$ cat src/rtl/mul_seq_pkg.sv
// Shared constants for the sequential add-based multiplier: FSM state encoding.
package mul_seq_pkg;

  localparam int ST_W = 2;

  typedef logic [ST_W-1:0] state_t;

  localparam state_t ST_IDLE = 2'd0;
  localparam state_t ST_CALC = 2'd1;
  localparam state_t ST_DONE = 2'd2;

endpackage

$ cat src/rtl/mul_cntr.sv
// Loadable down-counter holding the remaining number of additions.
module mul_cntr #(
  parameter int WIDTH = 16
) (
  input  logic             clk,
  input  logic             rst_n,
  input  logic             ld,
  input  logic             dec,
  input  logic [WIDTH-1:0] d,
  output logic             zero
);

  logic [WIDTH-1:0] cnt_reg;

  always_ff @(posedge clk or negedge rst_n) begin
    if (!rst_n) begin
      cnt_reg <= '0;
    end else if (ld) begin
      cnt_reg <= d;
    end else if (dec) begin
      cnt_reg <= cnt_reg - WIDTH'(1);
    end
  end

  assign zero = (cnt_reg == '0);

endmodule

$ cat src/rtl/mul_seq_add.sv
// Sequential unsigned multiplier by repeated addition with valid/ready handshakes.
// PWIDTH is expected to be at least WIDTH; narrower products wrap and raise ovf.
module mul_seq_add
  import mul_seq_pkg::*;
#(
  parameter int WIDTH    = 16,
  parameter int PWIDTH   = 2 * WIDTH,
  parameter int SWAP_MIN = 1
) (
  input  logic              clk,
  input  logic              rst_n,
  input  logic              in_valid,
  output logic              in_ready,
  input  logic [WIDTH-1:0]  a_in,
  input  logic [WIDTH-1:0]  b_in,
  output logic              out_valid,
  input  logic              out_ready,
  output logic [PWIDTH-1:0] product,
  output logic              ovf
);

  state_t state_reg, state_next;

  logic              ld;
  logic              dec;
  logic              cnt_zero;
  logic [WIDTH-1:0]  count_op;
  logic [WIDTH-1:0]  acc_op;
  logic [PWIDTH-1:0] acc_reg;
  logic [PWIDTH-1:0] p_reg;
  logic              ovf_reg;
  logic [PWIDTH:0]   sum;

  // On a tie the count operand is b_in; either choice gives the same count.
  generate
    if (SWAP_MIN != 0) begin : g_swap
      logic a_lt_b;
      assign a_lt_b   = (a_in < b_in);
      assign count_op = a_lt_b ? a_in : b_in;
      assign acc_op   = a_lt_b ? b_in : a_in;
    end else begin : g_noswap
      assign count_op = b_in;
      assign acc_op   = a_in;
    end
  endgenerate

  always_ff @(posedge clk or negedge rst_n) begin
    if (!rst_n) begin
      state_reg <= ST_IDLE;
    end else begin
      state_reg <= state_next;
    end
  end

  always_comb begin
    state_next = state_reg;
    case (state_reg)
      ST_IDLE: if (in_valid) state_next = ST_CALC;
      ST_CALC: if (cnt_zero) state_next = ST_DONE;
      ST_DONE: if (out_ready) state_next = ST_IDLE;
      default: state_next = ST_IDLE;
    endcase
  end

  always_comb begin
    in_ready  = 1'b0;
    out_valid = 1'b0;
    ld        = 1'b0;
    dec       = 1'b0;
    case (state_reg)
      ST_IDLE: begin
        in_ready = 1'b1;
        ld       = in_valid;
      end
      ST_CALC: dec = ~cnt_zero;
      ST_DONE: out_valid = 1'b1;
      default: ;
    endcase
  end

  mul_cntr #(
    .WIDTH(WIDTH)
  ) u_cntr (
    .clk  (clk),
    .rst_n(rst_n),
    .ld   (ld),
    .dec  (dec),
    .d    (count_op),
    .zero (cnt_zero)
  );

  // One extra bit catches the carry out of the product register.
  assign sum = {1'b0, p_reg} + {1'b0, acc_reg};

  always_ff @(posedge clk or negedge rst_n) begin
    if (!rst_n) begin
      acc_reg <= '0;
      p_reg   <= '0;
      ovf_reg <= 1'b0;
    end else if (ld) begin
      acc_reg <= PWIDTH'(acc_op);
      p_reg   <= '0;
      ovf_reg <= 1'b0;
    end else if (dec) begin
      p_reg   <= sum[PWIDTH-1:0];
      ovf_reg <= ovf_reg | sum[PWIDTH];
    end
  end

  assign product = p_reg;
  assign ovf     = ovf_reg;

endmodule

$ cat config.mk
export PLATFORM = ihp-sg13g2
export DESIGN_NAME = mul_seq_add
export DESIGN_NICKNAME = d
export VERILOG_FILES = /design/src/rtl/mul_seq_pkg.sv /design/src/rtl/mul_cntr.sv /design/src/rtl/mul_seq_add.sv
export SDC_FILE = /design/constraint.sdc
export NUM_CORES = 1
export LEC_CHECK = 0
export BUFFER_PORTS_ARGS = -buffer_cell sg13g2_buf_4
export CAP_MARGIN = 20
export CORE_UTILIZATION = 40
export DETAILED_ROUTE_END_ITERATION = 12
export HOLD_SLACK_MARGIN = 0.03
export PLACE_DENSITY = 0.58
export RECOVER_POWER = 50
export SLEW_MARGIN = 25
export SYNTH_ARGS = -nofsm -noshare
export SYNTH_HDL_FRONTEND = slang
export SYNTH_SLANG_ARGS = --single-unit
$ cat constraint.sdc
create_clock -name clk -period 4.74 [get_ports clk]
set_input_delay 0.711 -clock clk [delete_from_list [all_inputs] [get_ports clk]]
set_output_delay 0.711 -clock clk [all_outputs]
set_load 0.05 [all_outputs]
# ---- Word level (Yosys, flattened, before mapping)
# Cells that the tools add are included.
dict set report totals {
  regBits 67
  in_bits 36
  out_inout_bits 35
  elab_cells 35
}
dict set report op_classes {
  n_addsub 2
  magnitude_cmp 1
  eq_ne 5
  muxes 16
  n_bitwise 2
  reduce_logical 4
}
# cell n
set ops {}
lappend ops {{16-bit two-way mux} 4}
lappend ops {{32-bit two-way mux} 2}
lappend ops {{32-bit by 16-bit adder with 33-bit output} 1}
lappend ops {{16-bit zero test} 1}
lappend ops {{16-bit less-than comparator} 1}
lappend ops {{16-bit by 1-bit subtractor with 16-bit output (second input constant)} 1}
lappend ops {{1-bit two-way mux} 6}
lappend ops {{2-bit two-way mux} 3}
lappend ops {{2-bit inequality test (second input constant)} 3}
lappend ops {{2-bit one-hot mux with 3 select lines} 1}
lappend ops {{3-bit AND reduction} 1}
lappend ops {{2-bit by 1-bit == test with 1-bit output (second input constant)} 1}
lappend ops {{2-bit == test (second input constant)} 1}
lappend ops {{2-bit zero test} 1}
lappend ops {{2-bit nonzero test} 1}
lappend ops {{1-bit inverter} 1}
lappend ops {{1-bit OR} 1}

# ---- Depth between registers and ports, before layout
# Gate-level depths: netlist of run 1.
dict set report depth {
  word_depth 5
  mapped_depth 12
  depth_no_buf 9
}

# ---- Cells and area by module
# Synthesis of run 1 repeated with hierarchy kept, for this count alone.
dict set report unflattened {
  hier_cells 582
  hier_area_um2 8445.8
}
# mod instances cells_per_inst area_each_um2 seq_area_each_um2
set modules_own_cells {}
lappend modules_own_cells {mul_seq_add 1 474 6751.2 2498.4}
lappend modules_own_cells {mul_cntr 1 108 1694.6 783.8}

# ---- Worst setup path after synthesis of run 1
# No wires, ideal clock.
dict set report synth_timing {
  path_type {input to register}
  start {input port b_in[0]}
  end {register acc_reg[11]}
  setup_ns 0.122
  arrival_ns 1.899
  required_ns 4.618
  path_slack_ns 2.719
  path_stages 11
  path_buffers 2
  cell_sequence {nor2b_1 -> a221oi_1 -> a221oi_1 -> or4_1 -> a21oi_1 -> o21ai_1 -> a21oi_1 -> buf_2 -> buf_1 -> o21ai_1 -> nand3_1}
}
dict set report synth_between {
  elab_chain_len 2
}
# item line_no
set synth_lines {}
lappend synth_lines {{from (decl)} mul_seq_add.sv:15} ;# input logic [WIDTH-1:0] b_in,
lappend synth_lines {{16-bit less-than comparator} mul_seq_add.sv:38} ;# assign a_lt_b = (a_in < b_in);
lappend synth_lines {{16-bit two-way mux} mul_seq_add.sv:40} ;# assign acc_op = a_lt_b ? b_in : a_in;
lappend synth_lines {{to (signal assigned)} mul_seq_add.sv:101} ;# acc_reg <= PWIDTH'(acc_op);
lappend synth_lines {{to (decl)} mul_seq_add.sv:29} ;# logic [PWIDTH-1:0] acc_reg;
# Every way passes these cells.
# A chain may end at the register's enable or synchronous reset.

# ---- Worst setup path after layout of run 1
dict set report layout_timing {
  start {input port b_in[0]}
  end {register u_cntr.cnt_reg[2]}
}
dict set report layout_between {
  elab_chain_len 3
}
# item line_no
set layout_lines {}
lappend layout_lines {{16-bit less-than comparator} mul_seq_add.sv:38}
lappend layout_lines {{16-bit two-way mux} mul_seq_add.sv:39} ;# assign count_op = a_lt_b ? a_in : b_in;
lappend layout_lines {{16-bit two-way mux} mul_cntr.sv:18} ;# end else if (ld) begin
lappend layout_lines {{to (signal assigned)} mul_cntr.sv:21} ;# cnt_reg <= cnt_reg - WIDTH'(1);
lappend layout_lines {{to (decl)} mul_cntr.sv:13} ;# logic [WIDTH-1:0] cnt_reg;
# Every way passes these cells.

==> flow_metrics.tcl, run 1 <==
set metrics [dict create \
    finalWeightedCongestion 0.550 \
    synthCells 596 \
    cts.sinks 67 \
    max_freq_ghz 0.431 \
    timing_hold_violations_final 0 \
    synthTopCellsByArea "dfrbpq_1 39%, o21ai_1 6.1%, xnor2_1 5.7%" \
    rows 38 \
    clock_skew_ns 0.00494 \
    synthesis.area_um2 8450 \
    route.layer.metal2.wl_um 9990 \
    synth-seq-cells 67 \
    synth_most_common_cell "dfrbpq_1" \
    numCtsBuffers 17 \
    dpl.hpwl_um 14900 \
    finalWorstSetupSlack_ns 2.42 \
    ys.flop_type "dfrbpq_1" \
    synth_nets 632 \
    r2r_cells 10 \
    grt_max_degree 17 \
    setup_viol 0 \
    drt_iter0_drc 332 \
    end_kind "register" \
    regArea_um2 3280 \
    dr.pass1.iters 5 \
    slew_violations 0 \
    n_fill_cell 1275 \
    clk_transition_reported_paths_ns 0.03 \
    grt.total_usage_pct 7.95 \
    hp-class "register to register" \
    avgRoutedWirePerCell_um 27.0 \
    vias_per_cell 6.52 \
    crit_path_frequent_cell "a221oi_1" \
    cts_resized 0 \
    root_buffer "buf_8" \
    syn_to_final_growth_pct 17.3 \
    synth_commonest_cells "67 x dfrbpq_1, 61 x nor2_1, 57 x o21ai_1" \
    grt_pass1_wl_um 30000 \
    cts.path.max_buffers 2 \
    p_per_area_nw_per_um2 304 \
    dieArea_um2 32500 \
    drc_errors 0 \
    multiInputGateArea_um2 4570 \
    htreeDepth 4 \
    min_path_cells 2 \
    io_pins 71 \
    port_buffers 70 \
    cpMaxStageDelayCell "a21oi_1" \
    synth_cell_types 35 \
    synth_area_per_cell_um2 14.2 \
    slew_headroom_pct 84.8 \
    worst_ep_arrival_time_ns 2.47 \
    synth_top_area_share_pct 38.8 \
    min_period_ns 2.32 \
    num_vias 4535 \
    cp_max_fo 8 \
    core-area_um2 20800 \
    layout-drive-gt1-share_pct 9.05 \
    yosysWarnings 1 \
    die_x_um 180 \
    hold_buffers 0 \
    finish.net_count 721 \
    max_stage_delay_ns 0.28 \
    drv_cap 0 \
    violations "fanout limit" \
    cts_tree "done" \
    post-route-period-util_pct 48.9 \
    peakVddDrop_mv 5.22 \
    metal4_length_um 606 \
    worst_pin_slew_ns 0.381 \
    crit_path_cell_trace "buf_4 -> nor2b_1 -> a221oi_1 -> a221oi_1 -> or4_1 -> a21oi_1 -> o21ai_1 -> a21oi_1 -> buf_1 -> buf_1 -> nor4_1 -> a221oi_1" \
    critPathKind "input port to register" \
    leakage_nw 732 \
    antenna_left 0 \
    grt_pass1_vias 4486 \
    tns_ns 0 \
    grt_overflow_total 0 \
    rsz0062_at_grt "no" \
    drv_fanout 1 \
    cp-start-kind "input port" \
    required_ns 4.89 \
    largest_reg_flops 32 \
    nWellTaps 0 \
    antenna_cells 0 \
    pre_cts_ws_ns 2.17 \
    ys_seq_area_share_pct 38.8 \
    yosys.area.top_type "dfrbpq_1" \
    post-cts-setup-buffers 0 \
    wl_metal3_um 8180 \
    finalWirelength_um 18800 \
    start_util_pct 40.6 \
    outcome "finished, violations left" \
    antenna_found_initial 0 \
    clock_latency_ns 0.30 \
    fp.dieH_um 180 \
]
worst paths after layout:
path | start | to | slack (ns)
worst max register to register | acc_reg[3] | product[31] | 2.60
max in group asynchronous | rst_n | acc_reg[4] | 3.08
worst max-delay path | b_in[0] | u_cntr.cnt_reg[2] | 2.42
worst min register to register | product[8] | product[8] | 0.33
worst min-delay path | product[8] | product[8] | 0.33
min in group asynchronous | rst_n | u_cntr.cnt_reg[12] | 0.63
layout by cell type (no fill, tap or decap), types with 13 or more instances in the layout:
cell type	netlist	final
nand2b_1	13	13
buf_16	0	16
nand2_1	43	43
nand3_1	34	34
dfrbpq_1	67	67
a21oi_1	41	41
nand4_1	15	15
o21ai_1	57	57
xnor2_1	33	33
buf_4	8	33
and2_1	22	22
a221oi_1	25	25
nor4_1	18	19
inv_1	33	46
nor2_1	61	61
buf_1	25	78
worst max-delay path, delay by kind of cell:
kind	cells	cell delay, ns
AOI/OAI and AO/OA	6	0.84
buffers and inverters	3	0.48
and+or+nand+nor	3	0.43
power by group:
group / switching (mW) / internal, mW
sequential: 0.180 / 1.10
combinational: 0.591 / 0.416
clock: 0.214 / 0.513
through the flow:
| step | area, um^2 | hold WS [ns] | power [mW] | instances | util (%) |
|---|---|---|---|---|---|
| finish | 9910 | 0.328 | 3.02 | 696 | 47.6 |
| global route | 9910 | 0.354 | 3.20 | 696 | 47.6 |
| CTS | 10200 | 0.334 | 3.10 | 696 | 48.9 |
| detailed placement | 9360 | 0.324 | 2.36 | 666 | 45.0 |
| global placement | 9360 | 0.321 | 2.34 | 666 | 45.0 |
| floorplan | 8450 | 0.279 | 2.09 | 596 | - |
cells by family (layout without fill, tap and decap cells):
group	count (synthesis)	in the layout	share of synthesized area [%]
multiplexers	1	1	0.215
XOR/XNOR	41	41	7.04
buffers and inverters	75	175	6.96
flip-flops	67	67	38.8
AO/OA/AOI/OAI	140	140	17.3
AND/OR/NAND/NOR	272	272	29.7
cell type report:
cell class              count  share of cell area, %
clock buffers              17                   7.56
multi-input cells         454                   46.1
inverters                  33                   1.81
repair buffers            112                   10.7
flip-flops and latches     67                   33.1
clock inverters            13                  0.714
routing by layer:
layer	track usage (%)	share of wire, %	up-vias
Metal5	0	0	-
Metal4	0.151	3.2	0
Metal3	12.1	44	112
Metal2	20.5	53	2092
Metal1	-	-	2331
Note: power is estimated with default switching activity, not from simulation.
==> run 2, diff against run 1 <==
==> constraint.sdc (replaced) <==
create_clock -name clk -period 2.3 [get_ports clk]
set_input_delay 0.345 -clock clk [delete_from_list [all_inputs] [get_ports clk]]
set_output_delay 0.345 -clock clk [all_outputs]
set_load 0.05 [all_outputs]
==> run 2 against run 1 <==
Compared with the run above:
- the run still ends with fanout limit unresolved
- cell count is 1.1% higher
- register-to-register slack got worse by 2.3 ns
- worst setup slack lost 2.1 ns
- clock skew grew 0.0033 ns
- sequential power grew 110%
- worst hold slack got worse by 0.064 ns
- count of clock-buffer cells in the layout is the same
- largest cell class unchanged
==> flow_metrics.tcl, run 2 (synthesis results as in run 1) <==
set metrics [dict create \
    drt_iter0_drc 310 \
    required_ns 2.47 \
    n_fill_cell 1244 \
    nWellTaps 0 \
    drc_errors 0 \
    rsz0062_at_grt "no" \
    rows 38 \
    finalPower_mw 6.29 \
    antenna_found_initial 0 \
    peakVddDrop_mv 14.3 \
    finalWorstSetupSlack_ns 0.310 \
    io_pins 71 \
    p_per_area_nw_per_um2 622 \
    finalWirelength_um 18700 \
    grt_pass1_wl_um 30200 \
    num_vias 4567 \
    outcome "finished, violations left" \
    drv_fanout 1 \
    hold_buffers 0 \
    cp_max_fo 7 \
    violations "fanout limit" \
    slew_violations 0 \
    htreeDepth 4 \
    top_usage_layer "Metal2" \
    cts.path.max_buffers 2 \
    r2r-start "acc_reg[3]" \
    numCtsBuffers 17 \
    layout-drive-gt1-share_pct 11.8 \
    vias_per_cell 6.49 \
    timing_hold_violations_final 0 \
    regToRegSetupSlack_ns 0.31 \
    clk_transition_reported_paths_ns 0.03 \
    leakage_nw 730 \
    fin_area_um2 10100 \
    syn_to_final_growth_pct 19.6 \
    hp-class "input port to register" \
    hold_ws_ns 0.264 \
    pre_cts_ws_ns 0.192 \
    place_inst 674 \
    dr.pass1.iters 4 \
    fp.dieH_um 180 \
    r2r_cells 9 \
    dieArea_um2 32500 \
    worst_pin_slew_ns 0.416 \
    end_kind "register" \
    critPathKind "register to register" \
    clock_skew_ns 0.00819 \
    dpl.hpwl_um 15000 \
    grt_pass1_vias 4612 \
    cts.sinks 67 \
    finalWeightedCongestion 0.551 \
    max_freq_ghz 0.502 \
    gr-usage-metal2_pct 20.1 \
    mostFrequentLayoutCells "68 x buf_1, 67 x dfrbpq_1, 61 x nor2_1" \
    cts_resized 0 \
    antenna_left 0 \
    post-cts-setup-buffers 0 \
    port_buffers 70 \
    worst_ep_arrival_time_ns 2.16 \
    root_buffer "buf_8" \
    setup_viol 0 \
    slew_headroom_pct 83.4 \
    cp-startpoint "acc_reg[3]" \
    use_metal3_pct 12.2 \
    core-area_um2 20800 \
    grt.total_usage_pct 7.86 \
    die_x_um 180 \
    cts_tree "done" \
    post-route-period-util_pct 86.5 \
    tns_ns 0 \
    min_period_ns 1.99 \
    avgRoutedWirePerCell_um 26.6 \
    postLayoutCoreUtil_pct 48.6 \
    dpl_cell_area_um2 9420 \
    antenna_cells 0 \
    globalRoutemetal4Util_pct 0 \
    grt_overflow_total 0 \
    grt_max_degree 17 \
    final_cells 704 \
    largest_reg_flops 32 \
    layout_commonest_cell "buf_1" \
    clock_latency_ns 0.29 \
    endpoint "product[31]" \
    drv_cap 0 \
    finish.net_count 729 \
    start_util_pct 40.6 \
    r2r_end "product[31]" \
    cp-start-kind "register" \
]
-- run 2: critical path, stage by stage (launching register included) --
cell and delay [ns]:
dfrbpq_1 0.25, or2_2 0.13, nand3_1 0.11, or2_1 0.19, a221oi_1 0.19, or3_2 0.18
a22oi_1 0.18, or2_2 0.24, nor3_1 0.21, mux2_1 0.21
-- run 2: worst min path at each step --
stage	startpoint	to	slack, ns	cells after the start
after CTS	out_ready	state_reg[1]	0.25	3
final	out_ready	state_reg[1]	0.26	3
after floorplan	u_cntr.cnt_reg[15]	u_cntr.cnt_reg[15]	0.28	2
after global routing	out_ready	state_reg[1]	0.24	3
after global placement	u_cntr.cnt_reg[15]	u_cntr.cnt_reg[15]	0.30	2
after detailed placement	u_cntr.cnt_reg[15]	u_cntr.cnt_reg[15]	0.30	2
-- run 2: final cells by class --
class                   count  area, um^2  area share (%)
multi-input cells         454        4580            45.3
flip-flops and latches     67        3280            32.5
repair buffers            120        1250            12.3
clock buffers              17         749            7.41
inverters                  33         180            1.78
clock inverters            13        70.8           0.700
-- run 2: power breakdown --
| group | switching [mW] | internal (mW) | total (mW) |
|---|---|---|---|
| clock network | 0.432 | 1.06 | 1.49 |
| registers | 0.380 | 2.27 | 2.65 |
| logic | 1.22 | 0.930 | 2.15 |
-- run 2: routing by layer --
| metal | up-vias | routed length [um] |
|---|---|---|
| Metal5 | - | 0 |
| Metal1 | 2349 | - |
| Metal4 | 0 | 358 |
| Metal3 | 101 | 8300 |
| Metal2 | 2117 | 10100 |
==> run 3, diff against run 2 <==
--- a/config.mk
+++ b/config.mk
@@ -7,10 +7,10 @@
 export LEC_CHECK = 0
 export BUFFER_PORTS_ARGS = -buffer_cell sg13g2_buf_4
 export CAP_MARGIN = 20
-export CORE_UTILIZATION = 40
+export CORE_UTILIZATION = 25
 export DETAILED_ROUTE_END_ITERATION = 12
 export HOLD_SLACK_MARGIN = 0.03
-export PLACE_DENSITY = 0.58
+export PLACE_DENSITY = 0.4
 export RECOVER_POWER = 50
 export SLEW_MARGIN = 25
 export SYNTH_ARGS = -nofsm -noshare
==> run 3 against run 2 <==
Compared with the run above:
- the run still ends with fanout limit unresolved
- worst setup slack gained 0.0040 ns
- clock skew shrank 0.0054 ns
- register-to-register slack is essentially flat
- global-route usage shrank 1.7 points
- fmax grew 0.20%
- core utilization shrank 18 points
==> flow_metrics.tcl, run 3 (synthesis results as in run 1) <==
set metrics [dict create \
    slew_violations 0 \
    grt_pass1_vias 4713 \
    post-cts-setup-buffers 0 \
    worst_ep_arrival_time_ns 2.16 \
    cts.path.max_buffers 2 \
    numCtsBuffers 17 \
    layout_commonest_cell "dfrbpq_1" \
    finish.net_count 724 \
    pre_cts_ws_ns 0.137 \
    root_buffer "buf_8" \
    drt_iter0_drc 207 \
    max_stage_delay_ns 0.40 \
    vias_per_cell 6.45 \
    top_usage_layer "Metal2" \
    syn_to_final_growth_pct 19.3 \
    place_inst 669 \
    clk_transition_reported_paths_ns 0.03 \
    num_vias 4510 \
    peakVddDrop_mv 8.87 \
    use_metal3_pct 10.0 \
    globalRoutemetal4Util_pct 0 \
    drv_cap 0 \
    dieArea_um2 47900 \
    final_cells 699 \
    port_buffers 70 \
    dpl.hpwl_um 17200 \
    violations "fanout limit" \
    leakage_nw 1490 \
    hold_buffers 0 \
    dr.pass1.iters 4 \
    finalWeightedCongestion 0.542 \
    fin_area_um2 10100 \
    worst_pin_slew_ns 0.436 \
    start_util_pct 25.4 \
    post-route-period-util_pct 86.4 \
    tns_ns 0 \
    finalPower_mw 6.34 \
    grt_pass1_wl_um 33400 \
    timing_hold_violations_final 0 \
    outcome "finished, violations left" \
    grt.total_usage_pct 6.15 \
    drv_fanout 1 \
    rsz0062_at_grt "no" \
    p_per_area_nw_per_um2 628 \
    nWellTaps 0 \
    slew_headroom_pct 82.6 \
    antenna_left 0 \
    grt_overflow_total 0 \
    multiInputGateArea_um2 4580 \
    die_x_um 219 \
    hp-class "input port to register" \
    min_period_ns 1.99 \
    max_freq_ghz 0.503 \
    cp_max_fo 6 \
    setup_viol 0 \
    dpl_cell_area_um2 9390 \
    largest_reg_flops 32 \
    drc_errors 0 \
    antenna_cells 0 \
    antenna_found_initial 0 \
    critPathKind "register to register" \
    cp-start-kind "register" \
    crit_path_cell_trace "a21o_1 -> a221oi_1 -> or2_1 -> a221oi_1 -> or3_2 -> a22oi_1 -> nor4_2 -> nand3b_1 -> a21oi_1" \
    end_kind "register" \
    avgRoutedWirePerCell_um 30.3 \
    cpMaxStageDelayCell "nor4_2" \
    regArea_um2 3280 \
    gr-usage-metal2_pct 15.1 \
    io_pins 71 \
    fp.dieH_um 219 \
    finalWirelength_um 21200 \
    cts_tree "done" \
    clock_skew_ns 0.00281 \
    htreeDepth 4 \
    core-area_um2 33300 \
    mostFrequentLayoutCells "67 x dfrbpq_1, 61 x nor2_1, 59 x buf_1" \
    finalWorstSetupSlack_ns 0.314 \
    layout-drive-gt1-share_pct 12.4 \
    crit_path_frequent_cell "a221oi_1" \
    required_ns 2.47 \
    cts.sinks 67 \
    n_fill_cell 2289 \
    cts_resized 0 \
    rows 48 \
    grt_max_degree 17 \
    clock_latency_ns 0.30 \
]
==> run 3: cell types whose count changed in the layout (fill, tap and decap cells not counted), sizes merged <==
cell / previous run / this run
buf: 137 / 132
==> run 3: through the flow <==
step / util [%] / hold slack (ns)
6_report: 30.3 / 0.251
4_1_cts: 30.7 / 0.239
5_1_grt: 30.3 / 0.235
2_1_floorplan: - / 0.279
3_3_place_gp: 28.2 / 0.307
3_5_place_dp: 28.2 / 0.316
==> run 3: final timing paths <==
path / startpoint / to / slack (ns) / cells after the start
worst min register to register: u_cntr.cnt_reg[15] / u_cntr.cnt_reg[15] / 0.32 / 2
max in group asynchronous: rst_n / product[9] / 1.38 / 3
worst max register to register: product[0] / product[24] / 0.31 / 9
min in group asynchronous: rst_n / u_cntr.cnt_reg[4] / 0.32 / 1
worst min-delay path: out_ready / state_reg[1] / 0.25 / 3
worst max-delay path: product[0] / product[24] / 0.31 / 9
==> run 3: layout make-up <==
type | count | area share, %
sequential | 67 | 32.6
timing repair buffer | 115 | 12.1
multi-input combinational | 454 | 45.4
clock buffer | 17 | 7.43
clock inverter | 13 | 0.702
inverter | 33 | 1.78
==> run 3: routing by layer <==
metal / vias to the layer above / wire, um / share of wire [%]
Metal1: 2345 / - / -
Metal2: 2127 / 11400 / 54
Metal3: 38 / 9730 / 46
Metal4: 0 / 107 / 0.50
Metal5: - / 0 / 0
==> run 3: critical path, delay by kind of cell (launching register included) <==
family          cells  cell delay, ns
simple gates        4            0.92
flops               1            0.23
compound gates      5            0.70
==> run 3: where the power goes <==
group / switching [mW] / internal, mW / total, mW
Combinational: 1.23 / 0.934 / 2.16
Clock: 0.454 / 1.06 / 1.51
Sequential: 0.389 / 2.27 / 2.66
Total: 2.07 / 4.26 / 6.34
